[src/rtl/uart_rx_param.sv]
// Parametrised asynchronous serial receiver: configurable width, parity, stop bits and oversampling,
// with 2-of-3 mid-bit voting, start-glitch rejection and break-safe framing-error recovery.
module uart_rx_param #(
  parameter int CLOCK_RATE = 12000000,
  parameter int BAUD_RATE  = 9600,
  parameter int OVERSAMPLE = 16,
  parameter int DATA_BITS  = 8,
  parameter int PARITY     = 0,
  parameter int STOP_BITS  = 1
) (
  input  logic                 clk,
  input  logic                 rstN,
  input  logic                 rxEn,
  input  logic                 rx,
  output logic                 rxBusy,
  output logic                 rxDone,
  output logic                 rxErr,
  output logic                 parityErr,
  output logic [DATA_BITS-1:0] out
);

  localparam int SAMPLE_RATE = BAUD_RATE * OVERSAMPLE;
  localparam int DIV_RAW     = (CLOCK_RATE + SAMPLE_RATE / 2) / SAMPLE_RATE;
  localparam int DIV         = (DIV_RAW < 1) ? 1 : DIV_RAW;
  localparam int DIV_W       = (DIV > 1) ? $clog2(DIV) : 1;
  localparam int TICK_W      = $clog2(OVERSAMPLE);
  localparam int BIT_CLKS    = DIV * OVERSAMPLE;
  localparam int HIGH_W      = $clog2(BIT_CLKS + 1);
  localparam int MID         = OVERSAMPLE / 2;

  typedef enum logic [2:0] {
    IDLE, START, DATA, PAR, STOP, DONE, FRAMEERR, ERRWAIT
  } rxStateT;

  rxStateT state, nextState;

  logic                 rxSync1, rxSync, rxPrev;
  logic [DIV_W-1:0]     divCnt;
  logic [TICK_W-1:0]    tickCnt;
  logic                 sampleA, sampleB;
  logic [3:0]           bitCnt;
  logic [DATA_BITS-1:0] shiftReg;
  logic                 parityFlag;
  logic [HIGH_W-1:0]    highCnt;
  logic                 tick, voteStrobe, voteBit, startEdge, lineIdle, inFrame;

  assign inFrame    = (state == START) || (state == DATA) || (state == PAR) || (state == STOP);
  assign startEdge  = rxPrev & ~rxSync;
  assign tick       = (divCnt == DIV_W'(DIV - 1));
  assign voteStrobe = tick && (tickCnt == TICK_W'(MID));
  assign voteBit    = (sampleA & sampleB) | (sampleA & rxSync) | (sampleB & rxSync);
  assign lineIdle   = rxSync && (highCnt >= HIGH_W'(BIT_CLKS - 1));

  // rxPrev is frozen during DONE so a start edge arriving in that cycle is still seen from IDLE.
  always_ff @(posedge clk or negedge rstN) begin
    if (!rstN) begin
      // NOTE: sequential state uses non-blocking assignments so every flop samples pre-edge values.
      rxSync1 <= 1'b1;
      rxSync  <= 1'b1;
      rxPrev  <= 1'b1;
    end else begin
      rxSync1 <= rx;
      rxSync  <= rxSync1;
      if (state != DONE) rxPrev <= rxSync;
    end
  end

  // Bit timing restarts from zero whenever a frame is not in progress.
  always_ff @(posedge clk or negedge rstN) begin
    if (!rstN) begin
      divCnt  <= '0;
      tickCnt <= '0;
      sampleA <= 1'b0;
      sampleB <= 1'b0;
    end else if (!inFrame) begin
      divCnt  <= '0;
      tickCnt <= '0;
    end else if (tick) begin
      divCnt  <= '0;
      tickCnt <= (tickCnt == TICK_W'(OVERSAMPLE - 1)) ? '0 : tickCnt + TICK_W'(1);
      if (tickCnt == TICK_W'(MID - 2)) sampleA <= rxSync;
      if (tickCnt == TICK_W'(MID - 1)) sampleB <= rxSync;
    end else begin
      divCnt <= divCnt + DIV_W'(1);
    end
  end

  always_ff @(posedge clk or negedge rstN) begin
    if (!rstN) begin
      bitCnt     <= '0;
      shiftReg   <= '0;
      parityFlag <= 1'b0;
      highCnt    <= '0;
      out        <= '0;
    end else begin
      if (state != nextState)  bitCnt <= '0;
      else if (voteStrobe)     bitCnt <= bitCnt + 4'd1;

      if (state == DATA && voteStrobe) shiftReg <= {voteBit, shiftReg[DATA_BITS-1:1]};
      if (state == PAR && voteStrobe)  parityFlag <= (^shiftReg) ^ voteBit ^ (PARITY == 1);

      if (!rxSync || state == FRAMEERR)        highCnt <= '0;
      else if (highCnt != HIGH_W'(BIT_CLKS))   highCnt <= highCnt + HIGH_W'(1);

      if (state == STOP && nextState == DONE)  out <= shiftReg;
    end
  end

  always_ff @(posedge clk or negedge rstN) begin
    if (!rstN) state <= IDLE;
    else       state <= nextState;
  end

  always_comb begin
    // NOTE: default assignment first so no path leaves nextState unassigned and infers a latch.
    nextState = state;
    if (!rxEn) begin
      nextState = IDLE;
    end else begin
      case (state)
        IDLE:     if (startEdge) nextState = START;
        START:    if (voteStrobe) nextState = voteBit ? IDLE : DATA;
        DATA:     if (voteStrobe && bitCnt == 4'(DATA_BITS - 1))
                    nextState = (PARITY != 0) ? PAR : STOP;
        PAR:      if (voteStrobe) nextState = STOP;
        STOP:     if (voteStrobe) begin
                    if (!voteBit)                           nextState = FRAMEERR;
                    else if (bitCnt == 4'(STOP_BITS - 1))   nextState = DONE;
                  end
        DONE:     nextState = IDLE;
        FRAMEERR: nextState = ERRWAIT;
        ERRWAIT:  if (lineIdle) nextState = IDLE;
        default:  nextState = IDLE;
      endcase
    end
  end

  always_comb begin
    rxBusy    = inFrame;
    rxDone    = (state == DONE);
    rxErr     = (state == FRAMEERR);
    parityErr = (PARITY != 0) && (state == DONE) && parityFlag;
  end

endmodule
[config.mk]
export PLATFORM = asap7
export DESIGN_NAME = uart_rx_param
export DESIGN_NICKNAME = d
export VERILOG_FILES = /design/src/rtl/uart_rx_param.sv
export SDC_FILE = /design/constraint.sdc
export NUM_CORES = 1
export LEC_CHECK = 0
export BUFFER_PORTS_ARGS = -buffer_cell BUFx3_ASAP7_75t_R
export CAP_MARGIN = 20
export CORE_UTILIZATION = 40
export CORNER = TC
export CTS_BUF_LIST = BUFx8_ASAP7_75t_R
export DETAILED_ROUTE_END_ITERATION = 6
export GPL_TIMING_DRIVEN = 0
export PLACE_DENSITY = 0.7
export SYNTH_ARGS = -nofsm -noshare
export SYNTH_HDL_FRONTEND = slang
export SYNTH_SLANG_ARGS = --single-unit
[constraint.sdc]
# times in ps, capacitances in fF
create_clock -name clk -period 330 [get_ports clk]
set_input_delay 49.5 -clock clk [delete_from_list [all_inputs] [get_ports clk]]
set_output_delay 49.5 -clock clk [all_outputs]
set_load 10 [all_outputs]
==> flow_metrics.py, run 1 <==
metrics = {
    "synthesis": {
        "syn_area_um2": 39.6,
        "ys_seq_elements": 50,
        "synth-seq-area-share": 0.479,
        "yosysUniqueCellTypes": 37,
        "yosysWarnings": 1,
        "synthCells": 266,
        "avgSynthCellArea_um2": 0.149,
        "async_reset_ff_frac": 1.00,
        "synth-main-ff-cell": "DFFASRHQNx1",
    },
    "timing": {
        "finalCritPeriodShare": 1.02,
        "fin_crit_ps": 337,
        "rsz0062_at_grt": "yes",
        "tightest_slew_ps": 162,
        "slew_headroom": 0.493,
        "setup_slack_ps": -6.67,
        "hold_viol_final": 0,
        "timing.setup.tns_ps": -21.0,
        "skew_ps": 3.79,
        "setup_viol": 10,
        "fin_hold_ws_ps": 15.5,
        "slew_violations": 0,
        "max_clock_freq_mhz": 2970,
    },
    "clock_tree": {
        "clk_pin_slew_ps": 19,
        "root_buffer": "BUFx8",
        "htree_num_levels": 2,
        "cts.sinks": 50,
        "cts_buffers": 5,
        "cts_buffer_depth": 2,
        "clk_latency_ps": 49,
        "cts_tree": "done",
    },
    "detailed_routing": {
        "viasPerCell": 6.09,
        "firstDrtPassIters": 2,
        "drc_errors": 0,
        "wl_um": 607,
        "drtAntennaViolNets": 0,
        "via_count": 2562,
        "drtIter0Drc": 61,
        "wire_per_inst_um": 1.44,
    },
    "placement": {
        "place_inst": 401,
        "hpwl_um": 444,
        "io_buffers": 14,
        "place_area_um2": 45.0,
        "routabilityCongestion": 0.538,
    },
    "global_route": {
        "grtUsageTotal": 0.0564,
        "grt_pass1_wl_mm": 1.06,
        "grt_use_m3": 0.114,
        "grt_use_m4": 0.0138,
        "grt_max_degree": 51,
        "grt_pass1_vias": 2361,
        "grt_most_used_layer": "M2",
        "grt_util_m2": 0.134,
        "overflow": 0,
    },
    "setup_path": {
        "critical_path_required_ps": 361,
        "critPathLaunch": "divCnt[0]",
        "crit_family": "simple AND/OR/NAND/NOR gates",
        "critPathArrivalTime_ps": 368,
        "r2r_start": "divCnt[0]",
        "crit_type": "flop to flop",
        "path_cells": "OR2x2, OR5x1, OR5x1, OAI21x1, AO211x2, AND4x2, AND3x2",
        "cp_common_cell": "OR5x1",
        "path_buf_inv": 0,
        "cp_slowest_cell": "DFFASRHQNx1",
        "path_max_fanout": 4,
        "cp-end-kind": "flop",
        "cpPeakStageDelay_ps": 70,
        "crit_path_start_kind": "flop",
    },
    "min_path": {
        "min_from": "rx",
        "hold_class": "input port to flop",
    },
    "floorplan": {
        "dieArea_um2": 143,
        "io_pins": 16,
        "rows": 36,
        "die_width_um": 11.9,
        "coreArea_um2": 96.1,
        "initial_core_util": 0.412,
        "dieHeight_um": 11.9,
    },
    "finish": {
        "syn2layout_area_growth_pct": 20.7,
        "diodes": 0,
        "n_fill_cell": 486,
        "layout_common_cells": "DFFASRHQNx1 (50), TIEHIx1 (50), AND3x1 (34)",
        "post_route_cells_drive_above_1_share": 0.298,
        "num-nets-final": 352,
        "stdcell_count": 421,
        "final_area_um2": 47.8,
    },
    "power_and_ir_drop": {
        "ir_drop_v": 0.00326,
        "p_leak_nw": 38.0,
        "power.density_mw_per_mm2": 6200,
    },
    "run_status": {
        "violations": "setup timing",
        "status": "complete, but fails checks",
    },
    "run": {
        "drv_cap": 0,
    },
}
per-layer routing:
layer | vias to the layer above | part of all wire | wire length, um
M1 | 1016 | - | -
M2 | 1460 | 0.40 | 241
M3 | 80 | 0.51 | 312
M4 | 6 | 0.071 | 43
M5 | 0 | 0.016 | 10
M6 | 0 | 0 | 0
M7 | - | 0 | 0
worst register-to-register path, delay by kind of cell (launching register included):
family	cells	stage delay [ps]
DFF	1	70
AOI/OAI and AO/OA	2	43
and+or+nand+nor	5	207
where the power goes:
part | switching (mW) | leakage (nW) | internal, mW
clock | 0.0549 | 1.91 | 0.0820
sequential | 0.00373 | 7.73 | 0.116
combinational | 0.0257 | 28.4 | 0.0137
stage by stage:
| step | worst slack [ps] | utilization | power [mW] |
|---|---|---|---|
| after CTS | -7.83 | 0.492 | 0.298 |
| after global placement | -20.3 | 0.469 | 0.160 |
| after floorplan | 0.232 | - | 0.151 |
| after global routing | -17.5 | 0.497 | 0.305 |
| after detailed placement | -21.7 | 0.469 | 0.161 |
| final | -6.67 | 0.497 | 0.296 |
registers in the layout, indices dropped and copies added, names as in the netlist:
signal / count
highCnt: 11
out: 8
shiftReg: 8
divCnt: 7
bitCnt: 4
tickCnt: 4
state: 3
rxPrev: 1
rxSync: 1
rxSync1: 1
sampleA: 1
sampleB: 1
timing repair:
item,4_1_cts,5_1_grt
pin swaps,15,4
endpoints found under the setup margin,13,15
setup buffers,5,5
gates resized for setup,3,1
hold buffers,1,0
gates cloned,1,0
hold endpoints to repair,1,0
final cells by class:
type / count / area (um^2) / area share
multi-input combinational: 173 / 18.4 / 0.386
inverter: 31 / 1.39 / 0.0290
tap: 72 / 2.10 / 0.0440
clock buffer: 8 / 1.40 / 0.0293
timing repair buffer: 26 / 2.25 / 0.0470
tie: 51 / 2.23 / 0.0467
sequential: 50 / 19.0 / 0.397
buffer: 10 / 1.02 / 0.0214
synth_stat cells (2+ instances only):
| master | instances | area (um^2) |
|---|---|---|
| AND3x2 | 2 | 0.204 |
| BUFx2 | 4 | 0.292 |
| OAI21x1 | 6 | 0.700 |
| OR4x1 | 3 | 0.306 |
| NAND2x1 | 17 | 1.49 |
| DFFASRHQNx1 | 50 | 19.0 |
| AO21x1 | 5 | 0.437 |
| XOR2x2 | 5 | 0.802 |
| OA21x2 | 6 | 0.612 |
| OR2x2 | 7 | 0.612 |
| OA211x2 | 5 | 0.583 |
| AND4x2 | 3 | 0.350 |
| XNOR2x2 | 7 | 1.12 |
| OR3x1 | 13 | 1.14 |
| AND3x1 | 34 | 2.97 |
| AOI21x1 | 17 | 1.98 |
| AND2x2 | 14 | 1.22 |
| OR5x1 | 4 | 0.467 |
| BUFx3 | 3 | 0.262 |
| INVx1 | 30 | 1.31 |
| AND5x1 | 4 | 0.467 |
| NOR2x1 | 7 | 0.612 |
| BUFx6f | 2 | 0.292 |
| AND4x1 | 5 | 0.510 |
path summary, 6_finish.rpt:
path | end | slack [ps] | depth (start not counted)
max | bitCnt[2] | -7 | 7
min | rxSync1 | 15 | 2
max reg2reg | bitCnt[2] | -7 | 7
min reg2reg | rxSync | 46 | 1
max in group asynchronous | rxPrev | 229 | 1
min in group asynchronous | out[1] | 20 | 1
cells by family (layout without fill, tap and decap cells):
group                    Yosys count  after routing  synth area share
adder cells (fa/ha/maj)            1              1           0.00368
AND/OR/NAND/NOR                  118            118             0.283
buffers and inverters             41             75            0.0590
XOR/XNOR                          12             12            0.0486
other                              2             51           0.00221
flip-flops                        50             50             0.479
AO/OA/AOI/OAI                     42             42             0.125
No activity file was read; power rests on OpenSTA's default activity.
==> inputs of run 2 (changes only) <==
--- a/config.mk
+++ b/config.mk
@@ -12,7 +12,9 @@
 export CTS_BUF_LIST = BUFx8_ASAP7_75t_R
 export DETAILED_ROUTE_END_ITERATION = 6
 export GPL_TIMING_DRIVEN = 0
+export MAX_ROUTING_LAYER = M5
 export PLACE_DENSITY = 0.7
+export SETUP_SLACK_MARGIN = 15.0
 export SYNTH_ARGS = -nofsm -noshare
 export SYNTH_HDL_FRONTEND = slang
 export SYNTH_SLANG_ARGS = --single-unit
==> run 2 against run 1 <==
The flow still finishes with violations (setup timing). Setup slack gained 0.98 ps. Routed wire length grew 7.9%. Clock skew shrank 1.3 ps. Die area is the same. Global-route usage grew 1.9 points. Critical path depth is the same. First-iteration DRC count grew 18%. Via count grew 5.0%. Design area grew 2.4%. Critical path type unchanged. Critical endpoint unchanged. Largest cell class unchanged.
==> flow_metrics.py, run 2 (synthesized netlist as in run 1, its figures left out) <==
metrics = {
    "run_status": {
        "status": "complete, but fails checks",
        "violations": "setup timing",
    },
    "floorplan": {
        "io_pins": 16,
        "rows": 36,
        "dieHeight_um": 11.9,
        "coreArea_um2": 96.1,
        "die_width_um": 11.9,
        "initial_core_util": 0.412,
        "dieArea_um2": 143,
    },
    "global_route": {
        "grt_most_used_layer": "M2",
        "overflow": 0,
        "grtUsageTotal": 0.0754,
        "grt_pass1_wl_mm": 1.09,
        "grt_max_degree": 51,
        "grt_pass1_vias": 2539,
        "grt_use_m4": 0.0141,
        "grt_use_m3": 0.124,
        "grt_util_m2": 0.127,
    },
    "timing": {
        "skew_ps": 2.44,
        "slew_headroom": 0.501,
        "finalCritPeriodShare": 1.02,
        "setup_slack_ps": -5.69,
        "rsz0062_at_grt": "yes",
        "tightest_slew_ps": 160,
        "slew_violations": 0,
        "setup_viol": 4,
        "timing.setup.tns_ps": -11.6,
        "hold_viol_final": 0,
        "fin_crit_ps": 336,
        "max_clock_freq_mhz": 2980,
    },
    "finish": {
        "syn2layout_area_growth_pct": 23.6,
        "final_area_um2": 48.9,
        "largestRegisters": "highCnt: 11 flops, out: 8 flops, shiftReg: 8 flops",
        "diodes": 0,
        "top_register": "highCnt",
        "post_route_cells_drive_above_1_share": 0.325,
        "largest_reg_flops": 11,
        "num-nets-final": 366,
        "n_fill_cell": 490,
        "layout_common_cells": "DFFASRHQNx1 (50), TIEHIx1 (50), BUFx3 (40)",
    },
    "detailed_routing": {
        "drc_errors": 0,
        "via_count": 2691,
        "drtAntennaViolNets": 0,
        "drtIter0Drc": 72,
        "wl_um": 655,
        "firstDrtPassIters": 4,
        "viasPerCell": 6.19,
        "wire_per_inst_um": 1.51,
    },
    "power_and_ir_drop": {
        "ir_drop_v": 0.00213,
        "power.density_mw_per_mm2": 5730,
        "p_leak_nw": 41.0,
    },
    "clock_tree": {
        "cts_tree": "done",
        "cts_buffers": 5,
        "root_buffer": "BUFx8",
        "cts.sinks": 50,
        "clk_latency_ps": 49,
        "cts_buffer_depth": 2,
        "htree_num_levels": 2,
        "clk_pin_slew_ps": 18,
    },
    "setup_path": {
        "path_cells": "OR2x2, OR5x1, OR5x1, OAI21x1, AO211x2, AND4x2, AND3x2",
        "crit_type": "flop to flop",
        "path_max_fanout": 4,
        "r2r_start": "divCnt[0]",
        "cp-end-kind": "flop",
        "reg2reg_depth": 7,
        "critical_path_required_ps": 361,
        "cp_common_cell": "OR5x1",
        "cp_slowest_cell": "DFFASRHQNx1",
        "critPathArrivalTime_ps": 367,
        "reg2reg_to": "bitCnt[2]",
        "cpPeakStageDelay_ps": 66,
        "crit_path_start_kind": "flop",
        "rrSetupSlack_ps": -6,
    },
    "placement": {
        "pre_cts_slack_ps": -22.9,
        "hpwl_um": 448,
        "io_buffers": 14,
        "routabilityCongestion": 0.594,
        "place_area_um2": 45.0,
    },
    "min_path": {
        "hold_class": "input port to async pin",
    },
    "run": {
        "drv_cap": 0,
    },
}
[run 2: cell count changes in the layout (fill, tap and decap cells not counted), sizes merged]
cell / previous run / this run
BUF: 44 / 56
INV: 31 / 33
[run 2: timing repair]
action	CTS	global route
hold buffers	1	0
endpoints found under the setup margin	16	15
setup buffers	19	5
endpoints found under the hold margin	1	0
pin swaps	5	11
resized for setup	8	2
cloned	0	1
[run 2: how the worst max path moves through the flow]
stage | to | slack (ps) | from | cells past startpoint
2_1_floorplan | bitCnt[0] | 0.6 | divCnt[0] | 7
3_5_place_dp | out[4] | -23 | divCnt[0] | 8
4_1_cts | bitCnt[2] | -3 | divCnt[0] | 7
3_3_place_gp | out[7] | -21 | divCnt[0] | 8
6_report | bitCnt[2] | -6 | divCnt[0] | 7
5_1_grt | out[5] | -13 | divCnt[0] | 8
[run 2: worst max-delay path: cells and delay by family (launching register included)]
kind / cells / cell delay (ps)
flops: 1 / 66
compound gates: 2 / 43
simple gates: 5 / 207
[run 2: cell type report]
cell class                 instances  area (um^2)  area share
buffer                            10         1.06      0.0218
clock buffer                       6         1.05      0.0215
clock inverter                     2        0.102     0.00209
inverter                          31         1.39      0.0283
multi-input combinational        173         18.5       0.378
sequential                        50         19.0       0.387
tap                               72         2.10      0.0429
tie                               51         2.23      0.0456
timing repair buffer              40         3.53      0.0721
[run 2: layer usage]
layer  vias to the layer above  wire length (um)  part of all wire
M7                           -                 0                 0
M6                           0                 0                 0
M5                           0                14             0.021
M4                          14                50             0.076
M3                         116               343              0.52
M2                        1517               246              0.38
M1                        1044                 -                 -
[run 2: metrics by stage]
stage | utilization | total power, mW | cells | hold WS (ps)
4_1_cts | 0.503 | 0.281 | 429 | 15.4
6_report | 0.509 | 0.280 | 435 | 16.3
3_5_place_dp | 0.469 | 0.161 | 401 | 47.7
5_1_grt | 0.509 | 0.289 | 435 | 15.0
3_3_place_gp | 0.469 | 0.160 | 401 | 47.1
2_1_floorplan | - | 0.151 | 315 | 22.8
[run 2: report_power, final]
| group | total (mW) | switching (mW) | internal, mW |
|---|---|---|---|
| Sequential | 0.119 | 0.00281 | 0.116 |
| Clock | 0.119 | 0.0560 | 0.0632 |
| Combinational | 0.0417 | 0.0270 | 0.0147 |
==> inputs of run 3 (changes only) <==
--- a/config.mk
+++ b/config.mk
@@ -13,7 +13,7 @@
 export DETAILED_ROUTE_END_ITERATION = 6
 export GPL_TIMING_DRIVEN = 0
 export MAX_ROUTING_LAYER = M5
-export PLACE_DENSITY = 0.7
+export PLACE_DENSITY = 0.68
 export SETUP_SLACK_MARGIN = 15.0
 export SYNTH_ARGS = -nofsm -noshare
 export SYNTH_HDL_FRONTEND = slang
==> constraint.sdc (replaced) <==
# times in ps, capacitances in fF
create_clock -name clk -period 410 [get_ports clk]
set_input_delay 61.5 -clock clk [delete_from_list [all_inputs] [get_ports clk]]
set_output_delay 61.5 -clock clk [all_outputs]
set_load 10 [all_outputs]
==> run 3 against run 2 <==
The flow now finishes without violations. Largest power group unchanged. Via count decreased by 6.0%. Non-clock buffer count decreased by 26. Critical path depth unchanged. Total power decreased by 21%. Worst hold slack got worse by 5.7 ps. Maximum frequency decreased by 7.0%. Clock-buffer cell count decreased by 1. Routed wire length decreased by 8.4%. Sequential power decreased by 19%. Sequential cell count unchanged.
==> flow_metrics.py, run 3 (synthesized netlist as in run 1, its figures left out) <==
metrics = {
    "clock_tree": {
        "clk_pin_slew_ps": 19,
        "clk_latency_ps": 50,
        "cts-hold-fix-buffers": 0,
        "cts_buffer_depth": 2,
        "root_buffer": "BUFx8",
        "htree_num_levels": 2,
        "cts.sinks": 50,
        "cts_resized": 0,
        "cts_tree": "done",
        "post-cts-setup-buffer-count": 0,
        "cts_buffers": 5,
    },
    "setup_path": {
        "crit_path_start_kind": "flop",
        "path_max_fanout": 6,
        "critPathLaunch": "divCnt[0]",
        "critical_path_required_ps": 442,
        "critPathArrivalTime_ps": 393,
        "crit_type": "flop to flop",
        "r2r_start": "divCnt[0]",
        "reg2reg_depth": 7,
        "cp-end-kind": "flop",
    },
    "detailed_routing": {
        "wl_um": 600,
        "wl_m4_um": 42,
        "wl_m2_um": 243,
        "wl_m3_um": 303,
        "via_count": 2530,
        "drtIter0Drc": 44,
        "wire_per_inst_um": 1.47,
        "highest_layer": "M5",
        "drtAntennaViolNets": 0,
        "viasPerCell": 6.19,
        "firstDrtPassIters": 3,
        "drc_errors": 0,
    },
    "min_path": {
        "hold_class": "input port to flop",
        "min_delay_path_depth": 1,
        "min_from": "rx",
    },
    "timing": {
        "max_clock_freq_mhz": 2770,
        "rsz0062_at_grt": "no",
        "fin_hold_ws_ps": 10.5,
        "setup_viol": 0,
        "timing.setup.tns_ps": 0,
        "hold_viol_final": 0,
        "skew_ps": 3.85,
        "finalCritPeriodShare": 0.880,
        "slew_violations": 0,
        "tightest_slew_ps": 154,
        "slew_headroom": 0.519,
        "fin_crit_ps": 361,
    },
    "finish": {
        "diodes": 0,
        "largestRegisters": "highCnt: 11 flops, out: 8 flops, shiftReg: 8 flops",
        "num-nets-final": 340,
        "layout_common_cells": "DFFASRHQNx1 (50), TIEHIx1 (50), AND3x1 (34)",
        "final_area_um2": 46.2,
        "post_route_cells_drive_above_1_share": 0.264,
        "stdcell_count": 409,
        "syn2layout_area_growth_pct": 16.7,
        "largest_reg_flops": 11,
        "top_register": "highCnt",
    },
    "run": {
        "drv_cap": 0,
    },
    "placement": {
        "routabilityCongestion": 0.562,
        "hpwl_um": 446,
        "place_inst": 401,
        "io_buffers": 14,
        "place_area_um2": 45.0,
    },
    "power_and_ir_drop": {
        "power.density_mw_per_mm2": 4800,
        "ir_drop_v": 0.00168,
        "p_comb_frac": 0.134,
        "finalPower_uw": 221,
        "seq_power_share": 0.437,
        "p_int_uw": 148,
        "p_clk_frac": 0.429,
        "p_sw_frac": 0.330,
        "p_sw_uw": 73.1,
        "p_leak_nw": 35.3,
    },
    "floorplan": {
        "dieArea_um2": 143,
        "initial_core_util": 0.412,
        "io_pins": 16,
        "die_width_um": 11.9,
        "dieHeight_um": 11.9,
        "rows": 36,
        "coreArea_um2": 96.1,
    },
    "global_route": {
        "grt_max_degree": 51,
        "grtUsageTotal": 0.0732,
        "overflow": 0,
        "grt_pass1_vias": 2352,
        "grt_pass1_wl_mm": 1.05,
    },
    "run_status": {
        "status": "finished, final reports clean",
    },
}
==> run 3: worst max-delay path, stage by stage, from the launching register on <==
cell,delay [ps]
DFFASRHQNx1,80
OR2x2,32
OR5x1,56
OR5x1,57
OAI21x1,14
AO211x2,31
AND4x2,41
AND3x2,30
==> run 3: area by class of cell <==
type,count,area [um^2]
timing repair buffer,14,1.22
fill,517,49.9
clock buffer,5,0.875
clock inverter,3,0.248
tie,51,2.23
tap,72,2.10
multi-input combinational,173,18.2
inverter,31,1.37
buffer,10,0.962
sequential,50,19.0
==> run 3: routing by layer <==
metal / track usage / up-vias
M7: - / -
M6: - / 0
M5: 0.0146 / 0
M4: 0.0150 / 9
M3: 0.113 / 87
M2: 0.132 / 1442
M1: - / 992
==> run 3: metrics by stage <==
step / setup WS [ps] / utilization
after global routing: 41.5 / 0.481
after floorplan: 73.5 / -
final: 49.2 / 0.481
after CTS: 49.6 / 0.481
after global placement: 54.8 / 0.469
after detailed placement: 52.8 / 0.469
==> run 3: path summary, 6_finish.rpt <==
path | slack, ps | end
setup / recovery | 49 | bitCnt[2]
hold / removal | 11 | rxSync1
setup reg to reg | 49 | bitCnt[2]
hold reg to reg | 47 | rxSync
max in group asynchronous | 303 | rxPrev
min in group asynchronous | 32 | out[0]
==> run 3: power groups by stage <==
stage / Combinational (mW) / Clock (mW) / Sequential, mW
after floorplan: 0.0224 / 0 / 0.0990
after global placement: 0.0297 / 0 / 0.0994
after detailed placement: 0.0298 / 0 / 0.0995
after CTS: 0.0298 / 0.0972 / 0.0969
after global routing: 0.0314 / 0.101 / 0.0971
final: 0.0297 / 0.0949 / 0.0968
